This design was run with modified .lib files in place of the original ASAP7 PDK's. Gate delays, capacitances and power were changed (see the excerpt below), so these are not the results of the original ASAP7. The PDK's .lef, .gds and wire RC files are unchanged.

File: src/rtl/port_seq_ctrl.sv
`timescale 1ns/1ps
`default_nettype none
// +----------------------------------------------------------------------------+
// | Module  : port_seq_ctrl                                                    |
// | Purpose : Sequencer in front of the 8-bit bidirectional port register pair.|
// |           CPU write bytes are queued in a small FIFO and presented on      |
// |           port_d/port_dir with a stb/ack handshake to the external device. |
// |           CPU reads turn the port to input, wait for the registered input  |
// |           path to settle and return the sampled port_in byte.             |
// | Ports   : clk, clear (async, active-low)                                   |
// |           wr_valid/wr_data/wr_ready  - CPU write byte stream               |
// |           rd_req/rd_data/rd_valid    - CPU read request and result         |
// |           busy                       - sequencer activity indicator        |
// |           port_d/port_dir/port_in    - port register d, in_out_en, Q_out   |
// |           stb/ack                    - external device handshake           |
// |           err_clr/timeout_err        - sticky ack-timeout flag             |
// | Revision: 1.0  initial release                                             |
// +----------------------------------------------------------------------------+
module port_seq_ctrl #(
  parameter int DEPTH       = 4,
  parameter int STB_CYCLES  = 2,
  parameter int ACK_TIMEOUT = 15,
  parameter int TURN_CYCLES = 2
) (
  input  logic       clk,
  input  logic       clear,
  input  logic       wr_valid,
  input  logic [7:0] wr_data,
  output logic       wr_ready,
  input  logic       rd_req,
  output logic [7:0] rd_data,
  output logic       rd_valid,
  output logic       busy,
  output logic [7:0] port_d,
  output logic       port_dir,
  input  logic [7:0] port_in,
  output logic       stb,
  input  logic       ack,
  input  logic       err_clr,
  output logic       timeout_err
);

  localparam int PW = $clog2(DEPTH);
  localparam int CW = PW + 1;
  localparam logic [CW-1:0] c_full      = CW'(DEPTH);
  localparam logic [7:0]    c_stb_last  = 8'(STB_CYCLES - 1);
  localparam logic [7:0]    c_ack_last  = 8'(ACK_TIMEOUT - 1);
  localparam logic [7:0]    c_turn_last = 8'(TURN_CYCLES - 1);

  typedef enum logic [2:0] {
    ST_IDLE     = 3'd0,
    ST_LOAD     = 3'd1,
    ST_STROBE   = 3'd2,
    ST_WAIT_ACK = 3'd3,
    ST_RELEASE  = 3'd4,
    ST_TURN     = 3'd5,
    ST_SAMPLE   = 3'd6
  } state_t;

  state_t        state_q, state_d;
  logic [7:0]    cnt_q, cnt_d;
  logic [7:0]    mem_q [DEPTH];
  logic [PW-1:0] wr_ptr_q, wr_ptr_d, rd_ptr_q, rd_ptr_d;
  logic [CW-1:0] count_q, count_d;
  logic          rd_pend_q, rd_pend_d;
  logic          ack_s1_q, ack_s2_q;
  logic [7:0]    port_d_q, port_d_d;
  logic          port_dir_q, port_dir_d;
  logic          stb_q, stb_d;
  logic [7:0]    rd_data_q, rd_data_d;
  logic          rd_valid_q, rd_valid_d;
  logic          timeout_err_q, timeout_err_d;
  logic          w_push, w_pop;

  // Full is judged from the registered count alone; a same-cycle pop does
  // not open a slot.
  assign wr_ready = (count_q != c_full);
  assign w_push   = wr_valid & wr_ready;
  assign busy     = (state_q != ST_IDLE) | (count_q != '0) | rd_pend_q;

  assign port_d      = port_d_q;
  assign port_dir    = port_dir_q;
  assign stb         = stb_q;
  assign rd_data     = rd_data_q;
  assign rd_valid    = rd_valid_q;
  assign timeout_err = timeout_err_q;

  // FIFO storage carries no reset; an entry is only read after being written.
  always_ff @(posedge clk) begin
    if (w_push) mem_q[wr_ptr_q] <= wr_data;
  end

  always_comb begin
    wr_ptr_d = wr_ptr_q;
    rd_ptr_d = rd_ptr_q;
    count_d  = count_q;
    if (w_push) wr_ptr_d = wr_ptr_q + PW'(1);
    if (w_pop)  rd_ptr_d = rd_ptr_q + PW'(1);
    case ({w_push, w_pop})
      2'b10:   count_d = count_q + CW'(1);
      2'b01:   count_d = count_q - CW'(1);
      default: count_d = count_q;
    endcase
  end

  always_comb begin
    state_d       = state_q;
    cnt_d         = cnt_q;
    port_d_d      = port_d_q;
    port_dir_d    = port_dir_q;
    rd_data_d     = rd_data_q;
    // A request while one is already pending simply merges into it.
    rd_pend_d     = rd_pend_q | rd_req;
    // Setting the flag below overrides this clear.
    timeout_err_d = timeout_err_q & ~err_clr;
    w_pop         = 1'b0;
    case (state_q)
      ST_IDLE: begin
        // Queued writes always drain before a pending read is serviced.
        if (count_q != '0) begin
          state_d = ST_LOAD;
        end else if (rd_pend_q) begin
          state_d    = ST_TURN;
          port_dir_d = 1'b0;
          cnt_d      = '0;
        end
      end
      ST_LOAD: begin
        port_d_d   = mem_q[rd_ptr_q];
        port_dir_d = 1'b1;
        w_pop      = 1'b1;
        cnt_d      = '0;
        state_d    = ST_STROBE;
      end
      ST_STROBE: begin
        if (cnt_q == c_stb_last) begin
          cnt_d   = '0;
          state_d = ST_WAIT_ACK;
        end else begin
          cnt_d = cnt_q + 8'd1;
        end
      end
      ST_WAIT_ACK: begin
        if (ack_s2_q) begin
          state_d = ST_RELEASE;
        end else if (cnt_q == c_ack_last) begin
          timeout_err_d = 1'b1;
          state_d       = ST_IDLE;
        end else begin
          cnt_d = cnt_q + 8'd1;
        end
      end
      ST_RELEASE: begin
        if (!ack_s2_q) state_d = ST_IDLE;
      end
      ST_TURN: begin
        // Direction has been input for the whole turn window, so the port's
        // input register now reflects the pins.
        if (cnt_q == c_turn_last) begin
          rd_data_d = port_in;
          state_d   = ST_SAMPLE;
        end else begin
          cnt_d = cnt_q + 8'd1;
        end
      end
      ST_SAMPLE: begin
        rd_pend_d = 1'b0;
        state_d   = ST_IDLE;
      end
      default: state_d = ST_IDLE;
    endcase
    stb_d      = (state_d == ST_STROBE);
    rd_valid_d = (state_d == ST_SAMPLE);
  end

  always_ff @(posedge clk or negedge clear) begin
    if (!clear) begin
      state_q       <= ST_IDLE;
      cnt_q         <= '0;
      wr_ptr_q      <= '0;
      rd_ptr_q      <= '0;
      count_q       <= '0;
      rd_pend_q     <= 1'b0;
      ack_s1_q      <= 1'b0;
      ack_s2_q      <= 1'b0;
      port_d_q      <= 8'h00;
      port_dir_q    <= 1'b0;
      stb_q         <= 1'b0;
      rd_data_q     <= 8'h00;
      rd_valid_q    <= 1'b0;
      timeout_err_q <= 1'b0;
    end else begin
      state_q       <= state_d;
      cnt_q         <= cnt_d;
      wr_ptr_q      <= wr_ptr_d;
      rd_ptr_q      <= rd_ptr_d;
      count_q       <= count_d;
      rd_pend_q     <= rd_pend_d;
      ack_s1_q      <= ack;
      ack_s2_q      <= ack_s1_q;
      port_d_q      <= port_d_d;
      port_dir_q    <= port_dir_d;
      stb_q         <= stb_d;
      rd_data_q     <= rd_data_d;
      rd_valid_q    <= rd_valid_d;
      timeout_err_q <= timeout_err_d;
    end
  end

endmodule
`default_nettype wire
File: config.mk
export PLATFORM = asap7
export DESIGN_NAME = port_seq_ctrl
export DESIGN_NICKNAME = d
export VERILOG_FILES = /design/src/rtl/port_seq_ctrl.sv
export SDC_FILE = /design/constraint.sdc
export NUM_CORES = 1
export LEC_CHECK = 0
export BUFFER_PORTS_ARGS = -buffer_cell BUFx2_ASAP7_75t_R
export CORE_MARGIN = 1.2
export CORE_UTILIZATION = 30
export CORNER = WC
export DETAILED_ROUTE_END_ITERATION = 16
export GPL_TIMING_DRIVEN = 0
export HOLD_SLACK_MARGIN = 12.0
export PLACE_DENSITY_LB_ADDON = 0.3
export SETUP_SLACK_MARGIN = 5.0
export SLEW_MARGIN = 10
export SYNTH_ARGS = -nofsm -noshare
export SYNTH_HDL_FRONTEND = slang
export SYNTH_SLANG_ARGS = --single-unit
export WC_NLDM_LIB_FILES = /design/modified/asap7sc7p5t_AO_RVT_SS_nldm_211120.lib /design/modified/asap7sc7p5t_INVBUF_RVT_SS_nldm_220122.lib /design/modified/asap7sc7p5t_OA_RVT_SS_nldm_211120.lib /design/modified/asap7sc7p5t_SIMPLE_RVT_SS_nldm_211120.lib /design/modified/asap7sc7p5t_SEQ_RVT_SS_nldm_220123.lib
File: constraint.sdc
# times in ps, capacitances in fF
create_clock -name clk -period 710 [get_ports clk]
set_clock_uncertainty 5 [all_clocks]
set_input_delay 142 -clock clk [delete_from_list [all_inputs] [get_ports clk]]
set_output_delay 142 -clock clk [all_outputs]
set_load 1 [all_outputs]
File: asap7_excerpts/config.mk
# From asap7/config.mk (excerpt)
# The design's config.mk overrides what is set with ?=.
export DONT_USE_CELLS          = *x1p*_ASAP7* *xp*_ASAP7*
export DONT_USE_CELLS          += SDF* ICG*
export PLACE_DENSITY ?= 0.60
export MIN_ROUTING_LAYER       ?= M2
export MIN_CLK_ROUTING_LAYER   ?= M4
export MAX_ROUTING_LAYER       ?= M7
File: asap7_excerpts/tech.lef
# From asap7/lef/asap7_tech_1x_201209.lef (excerpt)
LAYER M2
  TYPE ROUTING ;
  DIRECTION HORIZONTAL ;
  WIDTH 0.018 ;
  PITCH 0.045 0.036 ;
END M2
LAYER M3
  TYPE ROUTING ;
  DIRECTION VERTICAL ;
  PITCH 0.036 ;
  WIDTH 0.018 ;
END M3
LAYER M4
  TYPE ROUTING ;
  DIRECTION HORIZONTAL ;
  PITCH 0.048 ;
  WIDTH 0.024 ;
END M4
LAYER M5
  TYPE ROUTING ;
  DIRECTION VERTICAL ;
  PITCH 0.048 ;
  WIDTH 0.024 ;
END M5
LAYER M6
  TYPE ROUTING ;
  DIRECTION HORIZONTAL ;
  PITCH 0.064 ;
  WIDTH 0.032 ;
END M6
LAYER M7
  TYPE ROUTING ;
  DIRECTION VERTICAL ;
  PITCH 0.064 ;
  WIDTH 0.032 ;
  TYPE ROUTING ;
  DIRECTION VERTICAL ;
END M7
# From asap7/lef/asap7sc7p5t_28_R_1x_220121a.lef (excerpt)
SITE asap7sc7p5t
  CLASS CORE ;
  SIZE 0.054 BY 0.270 ;
END asap7sc7p5t
File: asap7_excerpts/setRC.tcl
# From asap7/setRC.tcl (excerpt)
# Resistance in kohm and capacitance in fF, per um of wire. Final timing uses extracted values instead.
set_layer_rc -layer M2 -resistance 4.62311E-02 -capacitance 1.84542E-01
set_layer_rc -layer M3 -resistance 3.63251E-02 -capacitance 1.53955E-01
set_layer_rc -layer M4 -resistance 2.03083E-02 -capacitance 1.89434E-01
set_layer_rc -layer M5 -resistance 1.93005E-02 -capacitance 1.71593E-01
set_layer_rc -layer M6 -resistance 1.18619E-02 -capacitance 1.76146E-01
set_layer_rc -layer M7 -resistance 1.25311E-02 -capacitance 1.47030E-01
set_wire_rc -signal -resistance 3.23151E-02 -capacitance 1.73323E-01
set_wire_rc -clock -resistance 5.13971E-02 -capacitance 1.44549E-01
File: asap7_excerpts/modified/cells.lib
/* Modified .lib (not the original ASAP7 values) */
/* An excerpt, not the whole library; the values are the modified ones that the flow read. Cells:
   for some kinds of gate, the type with the most instances after synthesis of run 1. It also covers
   part of the worst setup path after synthesis of run 1. Some of that path's arcs have their delay
   table, with only the index points near the path's slews and loads. The other tables are samples,
   cut to their first index points. All files have the units and conditions of the first. Other
   cells, attributes and tables are omitted. */
/* /design/modified/asap7sc7p5t_AO_RVT_SS_nldm_211120.lib (modified) */
library (asap7sc7p5t_AO_RVT_SS_nldm_211120) {
  delay_model : table_lookup;
  capacitive_load_unit (1,ff);
  leakage_power_unit : "1pW";
  time_unit : "1ps";
  voltage_unit : "1V";
  input_threshold_pct_fall : 50;
  input_threshold_pct_rise : 50;
  nom_voltage : 0.63;
  output_threshold_pct_fall : 50;
  output_threshold_pct_rise : 50;
  slew_lower_threshold_pct_fall : 10;
  slew_lower_threshold_pct_rise : 10;
  slew_upper_threshold_pct_fall : 90;
  slew_upper_threshold_pct_rise : 90;
  lu_table_template (delay_template_7x7_x1) {
    variable_1 : input_net_transition;
    variable_2 : total_output_net_capacitance;
  }
  power_lut_template (power_template_7x7_x1) {
    variable_1 : input_transition_time;
    variable_2 : total_output_net_capacitance;
  }
  cell (AO21x1_ASAP7_75t_R) {
    area : 0.08748;
    leakage_power () {
      value : 4004.88;
    }
    pin (Y) {
      direction : output;
      function : "(A1 * A2) + (B)";
      internal_power () {
        related_pin : "B";
        when : "(!A1 * !A2)";
        rise_power (power_template_7x7_x1) {
          index_1 ("5, 10, 20");
          index_2 ("0.72, 1.44, 2.88");
          values ( \
            "0.0544945, 0.0562822, 0.0576484", \
            "0.052916, 0.0547728, 0.0562681", \
            "0.0500137, 0.0516566, 0.053517" \
          );
        }
      }
    }
    pin (A1) {
      direction : input;
      capacitance : 0.473346;
    }
    pin (A2) {
      direction : input;
      capacitance : 0.485992;
    }
    pin (B) {
      direction : input;
      capacitance : 0.48681;
    }
  }
  cell (AO21x2_ASAP7_75t_R) {
    area : 0.10206;
    pin (Y) {
      direction : output;
      function : "(A1 * A2) + (B)";
      timing () {
        related_pin : "A2";
        timing_sense : positive_unate;
        timing_type : combinational;
        cell_rise (delay_template_7x7_x1) {
          index_1 ("10, 20");
          index_2 ("1.44, 2.88, 5.76");
          values ( \
            "29.3192, 34.8307, 44.4018", \
            "32.4136, 37.8518, 47.4244" \
          );
        }
      }
    }
    pin (A1) {
      direction : input;
      capacitance : 0.473757;
    }
    pin (A2) {
      direction : input;
      capacitance : 0.487311;
    }
    pin (B) {
      direction : input;
      capacitance : 0.487865;
    }
  }
}
/* /design/modified/asap7sc7p5t_INVBUF_RVT_SS_nldm_220122.lib (modified) */
library (asap7sc7p5t_INVBUF_RVT_SS_nldm_211120) {
  lu_table_template (delay_template_7x7_x1) {
    variable_1 : input_net_transition;
    variable_2 : total_output_net_capacitance;
  }
  cell (BUFx12f_ASAP7_75t_R) {
    area : 0.26244;
    pin (Y) {
      direction : output;
      function : "A";
      timing () {
        related_pin : "A";
        timing_sense : positive_unate;
        timing_type : combinational;
        cell_rise (delay_template_7x7_x1) {
          index_1 ("20, 40, 80");
          index_2 ("5.76, 11.52");
          values ( \
            "27.7813, 31.8901", \
            "34.5975, 38.7443", \
            "44.2187, 48.4889" \
          );
        }
      }
    }
    pin (A) {
      direction : input;
      capacitance : 2.34985;
    }
  }
  cell (BUFx2_ASAP7_75t_R) {
    area : 0.0729;
    leakage_power () {
      value : 3998.11;
    }
    pin (Y) {
      direction : output;
      function : "A";
    }
    pin (A) {
      direction : input;
      capacitance : 0.54702;
    }
  }
  cell (BUFx6f_ASAP7_75t_R) {
    area : 0.1458;
    pin (Y) {
      direction : output;
      function : "A";
      timing () {
        related_pin : "A";
        timing_sense : positive_unate;
        timing_type : combinational;
        cell_rise (delay_template_7x7_x1) {
          index_1 ("10, 20, 40");
          index_2 ("2.88, 5.76, 11.52");
          values ( \
            "23.5572, 27.6021, 34.5997", \
            "27.3948, 31.3388, 38.3356", \
            "34.3133, 38.2322, 45.3298" \
          );
        }
      }
    }
    pin (A) {
      direction : input;
      capacitance : 1.20878;
    }
  }
  cell (INVx1_ASAP7_75t_R) {
    area : 0.04374;
    leakage_power () {
      value : 975.878;
    }
    pin (Y) {
      direction : output;
      function : "!A";
      timing () {
        related_pin : "A";
        timing_sense : negative_unate;
        timing_type : combinational;
        cell_rise (delay_template_7x7_x1) {
          index_1 ("5, 10");
          index_2 ("0.72, 1.44, 2.88");
          values ( \
            "6.65714, 9.79761, 15.9987", \
            "7.84269, 11.0048, 17.213" \
          );
        }
      }
    }
    pin (A) {
      direction : input;
      capacitance : 0.711882;
    }
  }
}
/* /design/modified/asap7sc7p5t_OA_RVT_SS_nldm_211120.lib (modified) */
library (asap7sc7p5t_OA_RVT_SS_nldm_211120) {
  lu_table_template (delay_template_7x7_x1) {
    variable_1 : input_net_transition;
    variable_2 : total_output_net_capacitance;
  }
  cell (OA21x2_ASAP7_75t_R) {
    area : 0.10206;
    leakage_power () {
      value : 4716.84;
    }
    pin (Y) {
      direction : output;
      function : "(A1 * B) + (A2 * B)";
      timing () {
        related_pin : "A1";
        timing_sense : positive_unate;
        timing_type : combinational;
        cell_rise (delay_template_7x7_x1) {
          index_1 ("5, 10");
          index_2 ("1.44, 2.88, 5.76");
          values ( \
            "28.9894, 34.5595, 44.2815", \
            "30.4593, 36.0371, 45.7622" \
          );
        }
      }
    }
    pin (A1) {
      direction : input;
      capacitance : 0.528395;
    }
    pin (A2) {
      direction : input;
      capacitance : 0.559212;
    }
    pin (B) {
      direction : input;
      capacitance : 0.547556;
    }
  }
}
/* /design/modified/asap7sc7p5t_SIMPLE_RVT_SS_nldm_211120.lib (modified) */
library (asap7sc7p5t_SIMPLE_RVT_SS_nldm_211120) {
  lu_table_template (delay_template_7x7_x1) {
    variable_1 : input_net_transition;
    variable_2 : total_output_net_capacitance;
  }
  power_lut_template (power_template_7x7_x1) {
    variable_1 : input_transition_time;
    variable_2 : total_output_net_capacitance;
  }
  cell (AND2x2_ASAP7_75t_R) {
    area : 0.08748;
    leakage_power () {
      value : 3139.26;
    }
    pin (Y) {
      direction : output;
      function : "(A * B)";
    }
    pin (A) {
      direction : input;
      capacitance : 0.456446;
    }
    pin (B) {
      direction : input;
      capacitance : 0.500196;
    }
  }
  cell (AND3x1_ASAP7_75t_R) {
    area : 0.08748;
    pin (Y) {
      direction : output;
      function : "(A * B * C)";
      timing () {
        related_pin : "B";
        timing_sense : positive_unate;
        timing_type : combinational;
        cell_rise (delay_template_7x7_x1) {
          index_1 ("10, 20, 40, 80");
          index_2 ("0.72, 1.44, 2.88");
          values ( \
            "34.9345, 40.8306, 51.0762", \
            "37.3614, 43.2361, 53.491", \
            "42.0792, 47.922, 58.1606", \
            "49.7232, 55.8127, 66.2877" \
          );
        }
      }
    }
    pin (A) {
      direction : input;
      capacitance : 0.559641;
    }
    pin (B) {
      direction : input;
      capacitance : 0.521356;
    }
    pin (C) {
      direction : input;
      capacitance : 0.52055;
    }
  }
  cell (AND4x2_ASAP7_75t_R) {
    area : 0.11664;
    pin (Y) {
      direction : output;
      function : "(A * B * C * D)";
      timing () {
        related_pin : "D";
        timing_sense : positive_unate;
        timing_type : combinational;
        cell_rise (delay_template_7x7_x1) {
          index_1 ("20, 40, 80");
          index_2 ("2.88, 5.76");
          values ( \
            "62.7108, 74.7944", \
            "66.1273, 78.1732", \
            "72.1433, 84.1994" \
          );
        }
      }
    }
    pin (A) {
      direction : input;
      capacitance : 0.562956;
    }
    pin (B) {
      direction : input;
      capacitance : 0.520348;
    }
    pin (C) {
      direction : input;
      capacitance : 0.516646;
    }
    pin (D) {
      direction : input;
      capacitance : 0.534673;
    }
  }
  cell (NAND2x1_ASAP7_75t_R) {
    area : 0.08748;
    leakage_power () {
      value : 1856.22;
    }
    pin (Y) {
      direction : output;
      function : "(!A) + (!B)";
      timing () {
        related_pin : "A";
        timing_sense : negative_unate;
        timing_type : combinational;
        cell_rise (delay_template_7x7_x1) {
          index_1 ("5, 10");
          index_2 ("0.72, 1.44");
          values ( \
            "17.5116, 23.0643", \
            "19.4351, 25.0355" \
          );
        }
      }
    }
    pin (A) {
      direction : input;
      capacitance : 1.04514;
    }
    pin (B) {
      direction : input;
      capacitance : 1.04462;
    }
  }
  cell (NOR2x1_ASAP7_75t_R) {
    area : 0.08748;
    leakage_power () {
      value : 1568.93;
    }
    pin (Y) {
      direction : output;
      function : "(!A * !B)";
      timing () {
        related_pin : "A";
        timing_sense : negative_unate;
        timing_type : combinational;
        cell_rise (delay_template_7x7_x1) {
          index_1 ("5, 10");
          index_2 ("0.72, 1.44, 2.88");
          values ( \
            "11.853, 15.8056, 23.6245", \
            "13.2403, 17.2222, 25.0732" \
          );
        }
      }
      internal_power () {
        related_pin : "B";
        rise_power (power_template_7x7_x1) {
          index_1 ("5, 10, 20");
          index_2 ("0.72, 1.44");
          values ( \
            "0.153994, 0.156235", \
            "0.149865, 0.152554", \
            "0.146535, 0.148722" \
          );
        }
      }
    }
    pin (A) {
      direction : input;
      capacitance : 0.799174;
    }
    pin (B) {
      direction : input;
      capacitance : 0.812306;
    }
  }
  cell (OR3x1_ASAP7_75t_R) {
    area : 0.08748;
    leakage_power () {
      value : 2535.67;
    }
    pin (Y) {
      direction : output;
      function : "(A) + (B) + (C)";
      timing () {
        related_pin : "A";
        timing_sense : positive_unate;
        timing_type : combinational;
        cell_rise (delay_template_7x7_x1) {
          index_1 ("5, 10");
          index_2 ("0.72, 1.44");
          values ( \
            "15.2081, 19.0609", \
            "16.5868, 20.4586" \
          );
        }
      }
    }
    pin (A) {
      direction : input;
      capacitance : 0.653523;
    }
    pin (B) {
      direction : input;
      capacitance : 0.607975;
    }
    pin (C) {
      direction : input;
      capacitance : 0.608595;
    }
  }
  cell (TIEHIx1_ASAP7_75t_R) {
    area : 0.04374;
    leakage_power () {
      value : 1.42194;
    }
    pin (H) {
      direction : output;
      function : "1";
    }
  }
  cell (XNOR2x2_ASAP7_75t_R) {
    area : 0.16038;
    leakage_power () {
      value : 4165.55;
    }
    pin (Y) {
      direction : output;
      function : "(A * B) + (!A * !B)";
      timing () {
        related_pin : "A";
        timing_sense : positive_unate;
        timing_type : combinational;
        when : "B";
        cell_rise (delay_template_7x7_x1) {
          index_1 ("5, 10");
          index_2 ("1.44, 2.88");
          values ( \
            "26.103, 30.9203", \
            "27.1863, 32.0053" \
          );
        }
      }
    }
    pin (A) {
      direction : input;
      capacitance : 1.09165;
    }
    pin (B) {
      direction : input;
      capacitance : 1.03914;
    }
  }
}
/* /design/modified/asap7sc7p5t_SEQ_RVT_SS_nldm_220123.lib (modified) */
library (asap7sc7p5t_SEQ_RVT_SS_nldm_220123) {
  lu_table_template (delay_template_7x7) {
    variable_1 : input_net_transition;
    variable_2 : total_output_net_capacitance;
  }
  power_lut_template (passive_power_template_7x1) {
    variable_1 : input_transition_time;
  }
  cell (DFFASRHQNx1_ASAP7_75t_R) {
    area : 0.37908;
    leakage_power () {
      value : 10331.3;
    }
    pin (QN) {
      direction : output;
      function : "IQN";
      timing () {
        related_pin : "CLK";
        timing_sense : non_unate;
        timing_type : rising_edge;
        cell_rise (delay_template_7x7) {
          index_1 ("5, 10");
          index_2 ("1.44, 2.88, 5.76");
          values ( \
            "72.6815, 84.4112, 103.825", \
            "74.2968, 86.0232, 105.436" \
          );
        }
      }
    }
    pin (CLK) {
      direction : input;
      capacitance : 0.377564;
      internal_power () {
        when : "(!D * !RESETN * !SETN * !QN)";
        rise_power (passive_power_template_7x1) {
          index_1 ("5, 10");
          values ( \
            "0.171937, 0.170664" \
          );
        }
      }
    }
    pin (D) {
      direction : input;
      capacitance : 0.459196;
    }
    pin (RESETN) {
      direction : input;
      capacitance : 0.612502;
    }
    pin (SETN) {
      direction : input;
      capacitance : 0.892977;
    }
    ff (IQN,IQNN) {
      clear : "!SETN";
      clocked_on : "CLK";
      next_state : "!D";
      preset : "!RESETN";
    }
  }
}
Results with the modified .lib:
; ---- Cells and area after synthesis of run 1, for the excerpt's cell types
[synth_cells_by_type]
columns = cell_type, n, area_um2
row1 = INVx1, 50, 2.187
row2 = DFFASRHQNx1, 41, 15.542
row3 = NOR2x1, 37, 3.237
row4 = AO21x1, 34, 2.974
row5 = AND2x2, 21, 1.837
row6 = NAND2x1, 21, 1.837
row7 = OA21x2, 18, 1.837
row8 = AND3x1, 13, 1.137
row9 = BUFx2, 12, 0.875
row10 = AO21x2, 8, 0.816
row11 = XNOR2x2, 7, 1.123
row12 = OR3x1, 7, 0.612
row13 = BUFx6f, 5, 0.729
row14 = AND4x2, 2, 0.233
row15 = BUFx12f, 1, 0.262
row16 = TIEHIx1, 1, 0.044
row17 = types not in the excerpt (22), 107, 18.269
row18 = all cells, 385, 53.552

; ---- Slew, load and delay along the worst setup path after synthesis of run 1
; No wires, ideal clock.
[synth_launch]
kind = register to register
launch_clock_arrival_ps = 0.0
[synth_arcs]
columns = cell_type, pins, edge_in_out, input_transition_ps, output_load_fF, arc_delay_ps, t_out_ps
row1 = DFFASRHQNx1, CLK -> QN, rise -> rise, 0.0, 3.38, 86.2, 86.2
row2 = AND4x2, D -> Y, rise -> rise, 59.9, 3.37, 71.2, 157.3
row3 = AND4x2, C -> Y, rise -> rise, 40.5, 2.43, 64.0, 221.3
row4 = AND3x1, B -> Y, rise -> rise, 34.3, 1.21, 44.7, 266.0
row5 = BUFx6f, A -> Y, rise -> rise, 27.0, 8.85, 37.5, 303.6
row6 = BUFx12f, A -> Y, rise -> rise, 28.6, 4.95, 30.1, 333.7
row7 = AO21x2, A2 -> Y, rise -> rise, 14.1, 0.46, 26.9, 360.6
[synth_path_end]
arrival_ps = 360.6
required_ps = 675.8
path_slack_ps = 315.3

Results with the modified .lib:
==> results of run 1 <==
[worst max-delay path: stages (launching register included)]
cell,delay [ps]
DFFASRHQNx1,116
AND3x1,71
AND3x1,47
INVx1,9
BUFx2,29
[report_power, final]
part           internal (mW)  switching (mW)
Combinational         0.0892           0.110
Sequential             0.128          0.0289
Clock                 0.0218          0.0301
[cell usage in the layout, fill, tap and decap left out, drive strengths merged, types with 15 or more instances in the layout]
master     synthesis  routed
INV               52      54
TIEHI              1      41
AND2              21      21
DFFASRHQN         41      41
BUF               29      88
OA211             15      15
DFFHQN            32      32
NOR2              37      37
AO21              42      42
NAND2             22      22
OA21              18      18
[metal layers]
layer | GRT usage (%) | vias up
M7 | 0 | -
M6 | 0 | 0
M1 | - | 1419
M5 | 1.01 | 0
M4 | 2.40 | 29
M2 | 12.0 | 1970
M3 | 10.4 | 148
[path summary, 6_finish.rpt]
path,from,end,slack (ps)
hold / removal,clear,cnt_q[6]$_DFFE_PN0P_,38
min in group clk,ack,ack_s1_q$_DFF_PN0_,41
setup / recovery,state_q[0]$_DFF_PN0_,busy,190
max in group asynchronous,clear,port_d[4]$_DFFE_PN0P_,586
setup reg to reg,state_q[0]$_DFF_PN0_,cnt_q[3]$_DFFE_PN0P_,281
hold reg to reg,ack_s1_q$_DFF_PN0_,ack_s2_q$_DFF_PN0_,51
[through the flow]
step           utilization [%]  setup WS [ps]  cells  hold WS, ps
6_report                  36.8            190    582         38.1
4_1_cts                   36.6            187    580         37.4
2_1_floorplan                -            315    425         50.4
3_3_place_gp              35.6            276    564         51.9
3_5_place_dp              35.6            276    564         51.9
5_1_grt                   36.8            173    582         30.0
[layout make-up]
type	count	area, um^2	area share [%]
Buffer	29	2.86	4.51
Timing Repair Buffer	45	3.54	5.59
Clock buffer	14	1.62	2.55
Tie cell	41	1.79	2.83
Tap cell	96	2.80	4.42
Sequential cell	73	24.9	39.2
Multi-Input combinational cell	230	23.5	37.0
Inverter	52	2.30	3.63
Clock inverter	2	0.117	0.184
[sequential cells by signal, summed over array words and instances (netlist names)]
name / flops
mem_q: 32
stb: 1
rd_valid: 1
wr_ptr_q: 2
ack_s2_q: 1
port_d: 8
rd_data: 8
count_q: 3
port_dir: 1
rd_pend_q: 1
timeout_err: 1
cnt_q: 8
state_q: 3
ack_s1_q: 1
rd_ptr_q: 2
[cell families after synthesis]
family | after synthesis | synth area share (%)
and+or+nand+nor | 126 | 22.2
buffers and inverters | 81 | 9.64
other | 1 | 0.0817
DFF | 73 | 46.4
AOI/OAI and AO/OA | 96 | 19.2
xor gates and xnor gates | 8 | 2.40
==> impl_metrics.env, run 1 <==
export IMPL_root_buffer="BUFx4"
export IMPL_wl_m2_um=442
export IMPL_routedWlPerCell_um=1.78
export IMPL_place_hpwl_um=741
export IMPL_status="finished clean"
export IMPL_setup_violations=0
export IMPL_antennaDiodeCount=0
export IMPL_syn_area_per_cell_um2=0.139
export IMPL_fin_area_um2=63.4
export IMPL_cp_start_kind="flip-flop"
export IMPL_top_signal_layer_used="M5"
export IMPL_synth_top_area_share_pct=29.0
export IMPL_drc=0
export IMPL_worstRegToRegCells=6
export IMPL_drt_iter0_markers=53
export IMPL_dpl_cell_area_um2=61.2
export IMPL_max_slew_worst_pin_slew_ps=99.4
export IMPL_io_pins=44
export IMPL_tns_ps=0
export IMPL_grt_max_degree=42
export IMPL_die_h_um=15.8
export IMPL_cts_tree="built"
export IMPL_yosys_warnings=1
export IMPL_rows=48
export IMPL_antenna_left=0
export IMPL_cp_data_arrival_time_ps=373
export IMPL_syn2layout_area_growth_pct=18.4
export IMPL_nets=503
export IMPL_async_flop_share_pct=56.2
export IMPL_initial_core_util_pct=31.1
export IMPL_drv_slew=0
export IMPL_maxCapViolCount=0
export IMPL_drive_gt1_share_pct=35.2
export IMPL_endpoint_kind="primary output"
export IMPL_syn_inst=385
export IMPL_min_path_type="primary input to async pin"
export IMPL_wl_m3_um=493
export IMPL_dr_wl_m4_um=75
export IMPL_firstDrtPassIters=4
export IMPL_gp_congestion=0.532
export IMPL_max_freq_mhz=1920
export IMPL_grt_pass1_vias=3397
export IMPL_grt_pass1_wl_um=1680
export IMPL_overflow=0
export IMPL_finalPower_mw=0.409
export IMPL_ir_worst_vdd_uv=1430
export IMPL_synth_cell_types=38
export IMPL_port_buffers=43
export IMPL_htreeDepth=3
export IMPL_relSlewSlack_pct=68.9
export IMPL_cts_setup_buffers=0
export IMPL_synth_top_flop_cell="DFFASRHQNx1"
export IMPL_cts_hold_fix_buffers=0
export IMPL_powerDensity_mw_per_mm2=6450
export IMPL_clk_pin_slew_worst_paths_ps=34
export IMPL_post_synth_top_count_cell="INVx1"
export IMPL_fillCellCount=846
export IMPL_vias_per_cell=6.13
export IMPL_path_max_fanout=9
export IMPL_rsz0062_at_grt="false"
export IMPL_ctsResizeCount=0
export IMPL_synth_common_cells="50 x INVx1, 41 x DFFASRHQNx1, 37 x NOR2x1"
export IMPL_finalCritPeriodShare_pct=73.3
export IMPL_coreArea_um2=172
export IMPL_die_area_um2=248
export IMPL_fin_crit_ps=520
export IMPL_syn_area_um2=53.6
export IMPL_synth_top_area_cell="DFFASRHQNx1"
export IMPL_grt_usage_pct=5.31
export IMPL_wl_um=1040
export IMPL_hold_viol=0
export IMPL_cts_sinks=73
export IMPL_cts_buffer_depth=2
export IMPL_p_leak_nw=1400
export IMPL_critPathKind="flip-flop to primary output"
export IMPL_ys_top_cells_by_area="DFFASRHQNx1 29%, DFFHQNx1 17%, NOR2x1 6.0%"
export IMPL_ys_ff_latch=73
export IMPL_die_x_um=15.8
export IMPL_cp_required_ps=563
export IMPL_vias=3566
export IMPL_ys_seq_area_share_pct=46.4
export IMPL_clock_latency_ps=98
export IMPL_cts_buffers=9
(Power assumes the default switching activity.)
==> inputs of run 2 (changes only) <==
clock period = 460 ps   (was 710 ps; I/O delays follow)
Results with the modified .lib:
==> run 2 against run 1 <==
Routed wire length rose by 1.5%; first-iteration DRC count fell by 19%; critical path type unchanged; sequential cell count did not move; critical path depth rose by 1.
==> impl_metrics.env, run 2 (synthesis results as in run 1) <==
export IMPL_largest_reg_flops=32
export IMPL_drive_gt1_share_pct=36.9
export IMPL_antennaDiodeCount=0
export IMPL_hold_viol=0
export IMPL_drt_iter0_markers=43
export IMPL_status="finished clean"
export IMPL_relSlewSlack_pct=73.6
export IMPL_top_register="mem_q"
export IMPL_p_comb_share_pct=49.9
export IMPL_syn2layout_area_growth_pct=20.5
export IMPL_die_area_um2=248
export IMPL_clk_pin_slew_worst_paths_ps=34
export IMPL_cp_required_ps=363
export IMPL_wl_um=1050
export IMPL_path_max_fanout=10
export IMPL_final_common_cell="BUFx2"
export IMPL_worstHoldStart="port_in[7]"
export IMPL_nets=515
export IMPL_grt_pass1_vias=3411
export IMPL_coreArea_um2=172
export IMPL_cts_sinks=73
export IMPL_p_leak_nw=1430
export IMPL_swShare_pct=41.2
export IMPL_gp_congestion=0.532
export IMPL_io_pins=44
export IMPL_netSwitchingPower_mw=0.264
export IMPL_crit_slowest_cell="DFFASRHQNx1"
export IMPL_intPower_mw=0.376
export IMPL_grt_pass1_wl_um=1680
export IMPL_rows=48
export IMPL_min_path_type="primary input to flip-flop"
export IMPL_hold_end="rd_data[7]$_DFFE_PN0P_"
export IMPL_cp_start_kind="flip-flop"
export IMPL_antenna_left=0
export IMPL_max_freq_mhz=2290
export IMPL_setup_violations=0
export IMPL_htreeDepth=3
export IMPL_ir_worst_vdd_uv=2130
export IMPL_mostFrequentLayoutCells="68 x BUFx2, 51 x INVx1, 41 x DFFASRHQNx1, 41 x TIEHIx1, 37 x NOR2x1"
export IMPL_finalPower_mw=0.641
export IMPL_routedWlPerCell_um=1.77
export IMPL_rsz0062_at_grt="false"
export IMPL_regToRegStartpoint="count_q[1]$_DFFE_PN0P_"
export IMPL_hold_path_depth=2
export IMPL_tns_ps=0
export IMPL_grt_usage_pct=5.33
export IMPL_clock_latency_ps=98
export IMPL_r2r_end="mem_q[3][7]$_DFFE_PP_"
export IMPL_r2r_slack_ps=28
export IMPL_finalCritPeriodShare_pct=95.1
export IMPL_place_hpwl_um=741
export IMPL_worstRegToRegCells=9
export IMPL_top_signal_layer_used="M5"
export IMPL_cts_buffers=9
export IMPL_port_buffers=43
export IMPL_cts_tree="built"
export IMPL_root_buffer="BUFx4"
export IMPL_drv_slew=0
export IMPL_critPathKind="flip-flop to primary output"
export IMPL_vias_per_cell=6.20
export IMPL_cts_buffer_depth=2
export IMPL_max_slew_worst_pin_slew_ps=84.5
export IMPL_p_clk_share_pct=12.5
export IMPL_die_x_um=15.8
export IMPL_endpoint_kind="primary output"
export IMPL_vias=3680
export IMPL_dr_wl_m4_um=75
export IMPL_maxCapViolCount=0
export IMPL_grt_max_degree=42
export IMPL_initial_core_util_pct=31.1
export IMPL_die_h_um=15.8
export IMPL_powerDensity_mw_per_mm2=9940
export IMPL_drc=0
export IMPL_overflow=0
export IMPL_cp_slowest_stage_delay_ps=79
export IMPL_fin_crit_ps=437
export IMPL_firstDrtPassIters=4
export IMPL_cp_data_arrival_time_ps=340
export IMPL_crit_chain="BUFx6f, AND3x4, AND3x1, INVx1, BUFx2"
export IMPL_wl_m3_um=503
export IMPL_seq_power_share_pct=37.6
export IMPL_wl_m2_um=449
[run 2: cell type report]
cell class                 instances  area, um^2
buffer                            29        2.95
inverter                          52        2.30
clock inverter                     2       0.117
tie                               41        1.79
multi-input combinational        230        23.6
timing repair buffer              57        4.49
sequential                        73        24.9
fill                             850         108
clock buffer                      14        1.62
tap                               96        2.80
[run 2: worst max-delay path, delay by kind of cell, from the launching register on]
family	cells	cell delay, ps
flops	1	79
buf+inv	3	76
simple gates	2	85
[run 2: power groups by stage]
stage	Combinational, mW	Clock [mW]	Sequential, mW
2_1_floorplan	0.256	0	0.241
3_3_place_gp	0.306	0	0.246
3_5_place_dp	0.308	0	0.246
4_1_cts	0.313	0.0822	0.241
5_1_grt	0.342	0.0876	0.245
6_report	0.320	0.0800	0.241
[run 2: routing by layer]
layer,global-route usage (%),vias to the layer above
M7,0,-
M6,0,0
M5,1.01,0
M4,2.40,34
M3,10.5,156
M2,12.1,2047
M1,-,1443
[run 2: what timing repair did]
item | 4_1_cts | 5_1_grt
endpoints found under the hold margin | 1 | 6
setup endpoints to repair | 1 | 1
setup buffers | 1 | 6
gates resized for setup | 1 | 3
hold buffers | 1 | 4
[run 2: how the worst max path moves through the flow]
stage / to / from / slack (ps) / cells past startpoint
after floorplan: rd_data[0]$_DFFE_PN0P_ / cnt_q[5]$_DFFE_PN0P_ / 65 / 6
after global placement: cnt_q[3]$_DFFE_PN0P_ / state_q[0]$_DFF_PN0_ / 36 / 6
after detailed placement: cnt_q[3]$_DFFE_PN0P_ / state_q[0]$_DFF_PN0_ / 38 / 6
after CTS: busy / state_q[1]$_DFF_PN0_ / 8 / 5
after global routing: busy / count_q[2]$_DFFE_PN0P_ / 5 / 5
final: busy / state_q[1]$_DFF_PN0_ / 23 / 5
[run 2: per-stage QoR]
stage / setup WS (ps) / hold WS, ps / instance area [um^2] / util (%) / std cells
6_report: 22.6 / 22.6 / 64.5 / 37.5 / 594
5_1_grt: 5.19 / 13.6 / 64.5 / 37.5 / 594
4_1_cts: 8.19 / 15.9 / 63.1 / 36.7 / 582
3_5_place_dp: 37.7 / 51.9 / 61.2 / 35.6 / 564
3_3_place_gp: 36.1 / 51.9 / 61.2 / 35.6 / 564
2_1_floorplan: 65.3 / 50.4 / 55.3 / - / 425
==> inputs of run 3 (changes only) <==
clock period = 470 ps   (was 460 ps; I/O delays follow)
Results with the modified .lib:
==> run 3 against run 2 <==
Global-route usage unchanged; sequential share of layout area increased by 0.45 points; non-clock buffer count decreased by 8; via count decreased by 1.3%; critical path type unchanged; critical endpoint unchanged; largest power group unchanged; highest routed layer unchanged.
==> impl_metrics.env, run 3 (synthesis results as in run 1) <==
export IMPL_status="finished clean"
export IMPL_min_path_type="primary input to flip-flop"
export IMPL_rows=48
export IMPL_crit_chain="BUFx4f, AND3x1, AND3x1, INVx1, BUFx2"
export IMPL_mostFrequentLayoutCells="61 x BUFx2, 51 x INVx1, 41 x DFFASRHQNx1, 41 x TIEHIx1, 37 x NOR2x1"
export IMPL_cts_buffer_depth=2
export IMPL_crit_slowest_cell="DFFASRHQNx1"
export IMPL_p_leak_nw=1410
export IMPL_htreeDepth=3
export IMPL_final_common_cell="BUFx2"
export IMPL_initial_core_util_pct=31.1
export IMPL_wl_m2_um=446
export IMPL_vias_per_cell=6.20
export IMPL_powerDensity_mw_per_mm2=9720
export IMPL_firstDrtPassIters=4
export IMPL_syn2layout_area_growth_pct=19.1
export IMPL_fin_crit_ps=447
export IMPL_utilization_pct=37.1
export IMPL_nets=507
export IMPL_die_area_um2=248
export IMPL_grt_pass1_vias=3411
export IMPL_relSlewSlack_pct=73.6
export IMPL_use_m3_pct=10.5
export IMPL_hold_viol=0
export IMPL_path_max_fanout=6
export IMPL_io_pins=44
export IMPL_cp_required_ps=371
export IMPL_antenna_left=0
export IMPL_m4_usage_pct=2.40
export IMPL_root_buffer="BUFx4"
export IMPL_largest_reg_flops=32
export IMPL_ir_worst_vdd_uv=2170
export IMPL_drive_gt1_share_pct=35.9
export IMPL_grtUsagem2_pct=12.1
export IMPL_gr_max_usage_layer="M2"
export IMPL_antennaDiodeCount=0
export IMPL_grt_usage_pct=5.33
export IMPL_cp_slowest_stage_delay_ps=78
export IMPL_max_slew_worst_pin_slew_ps=84.5
export IMPL_rsz0062_at_grt="false"
export IMPL_crit_top_cell="AND3x1"
export IMPL_fin_cells=586
export IMPL_dr_wl_m4_um=76
export IMPL_place_hpwl_um=741
export IMPL_tns_ps=0
export IMPL_critPathKind="flip-flop to primary output"
export IMPL_coreArea_um2=172
export IMPL_cts_buffers=9
export IMPL_clk_pin_slew_worst_paths_ps=34
export IMPL_fillCellCount=850
export IMPL_drv_slew=0
export IMPL_cp_data_arrival_time_ps=348
export IMPL_wl_m3_um=501
export IMPL_cts_tree="built"
export IMPL_max_freq_mhz=2230
export IMPL_setup_violations=0
export IMPL_drt_iter0_markers=68
export IMPL_grt_pass1_wl_um=1680
export IMPL_finalCritPeriodShare_pct=95.2
export IMPL_overflow=0
export IMPL_die_h_um=15.8
export IMPL_cts_sinks=73
export IMPL_gp_congestion=0.532
export IMPL_grt_max_degree=42
export IMPL_clock_latency_ps=98
export IMPL_endpoint_kind="primary output"
export IMPL_cp_start_kind="flip-flop"
export IMPL_routedWlPerCell_um=1.79
export IMPL_vias=3634
export IMPL_drc=0
export IMPL_port_buffers=43
export IMPL_top_register="mem_q"
export IMPL_die_x_um=15.8
export IMPL_placed_cells=564
export IMPL_maxCapViolCount=0
export IMPL_wl_um=1050
[run 3: cell types whose count changed in the layout (fill, tap and decap cells not counted)]
cell	before	now
BUFx2	68	61
BUFx6f	8	5
BUFx3	9	10
BUFx4f	0	1
[run 3: repair_timing]
item,in CTS,in global routing
endpoints found under the setup margin,1,1
hold endpoints to repair,1,4
gates resized for setup,0,2
hold buffers,1,2
setup buffers,1,0
[run 3: worst max-delay path: cells and delay by family, from the launching register on]
family	cells	cell delay, ps
simple gates	2	90
flops	1	78
buf+inv	3	80
[run 3: layout make-up]
class	count	area, um^2	area share, %
well taps	96	2.80	4.39
clock inverters	2	0.117	0.183
flip-flops and latches	73	24.9	39.0
multi-input cells	230	23.6	37.0
clock buffers	14	1.62	2.54
inverters	52	2.30	3.61
tie cells	41	1.79	2.81
plain buffers	29	2.86	4.48
repair buffers	49	3.83	6.01
[run 3: per-layer routing]
| layer | up-vias | share of wire [%] |
|---|---|---|
| M7 | - | 0 |
| M6 | 0 | 0 |
| M5 | 0 | 2.3 |
| M4 | 30 | 7.3 |
| M3 | 153 | 48 |
| M2 | 2024 | 43 |
| M1 | 1427 | - |
[run 3: power breakdown]
part | total, mW | switching, mW | internal, mW | leakage, nW
combinational | 0.306 | 0.168 | 0.136 | 857
clock | 0.0786 | 0.0455 | 0.0330 | 60.4
sequential | 0.236 | 0.0421 | 0.193 | 493
[run 3: through the flow]
| stage | area, um^2 | worst slack [ps] | power [mW] | hold WS (ps) |
|---|---|---|---|---|
| floorplan | 55.3 | 75.3 | 0.487 | 50.4 |
| global placement | 61.2 | 46.1 | 0.540 | 51.9 |
| detailed placement | 61.2 | 47.7 | 0.543 | 51.9 |
| CTS | 63.1 | 9.52 | 0.622 | 17.9 |
| global route | 63.8 | 5.07 | 0.652 | 12.3 |
| finish | 63.8 | 22.5 | 0.620 | 21.1 |
[run 3: worst paths after layout]
path                                        startpoint               endpoint  slack (ps)  depth (start not counted)
worst max register to register    state_q[0]$_DFF_PN0_  port_d[7]$_DFFE_PN0P_          42                          7
worst min register to register      ack_s1_q$_DFF_PN0_     ack_s2_q$_DFF_PN0_          51                          1
worst max-delay path            count_q[1]$_DFFE_PN0P_                   busy          23                          5
min in group asynchronous                        clear   cnt_q[7]$_DFFE_PN0P_          48                          3
max in group asynchronous                        clear  port_d[4]$_DFFE_PN0P_         381                          3
worst min-delay path                               ack     ack_s1_q$_DFF_PN0_          21                          2
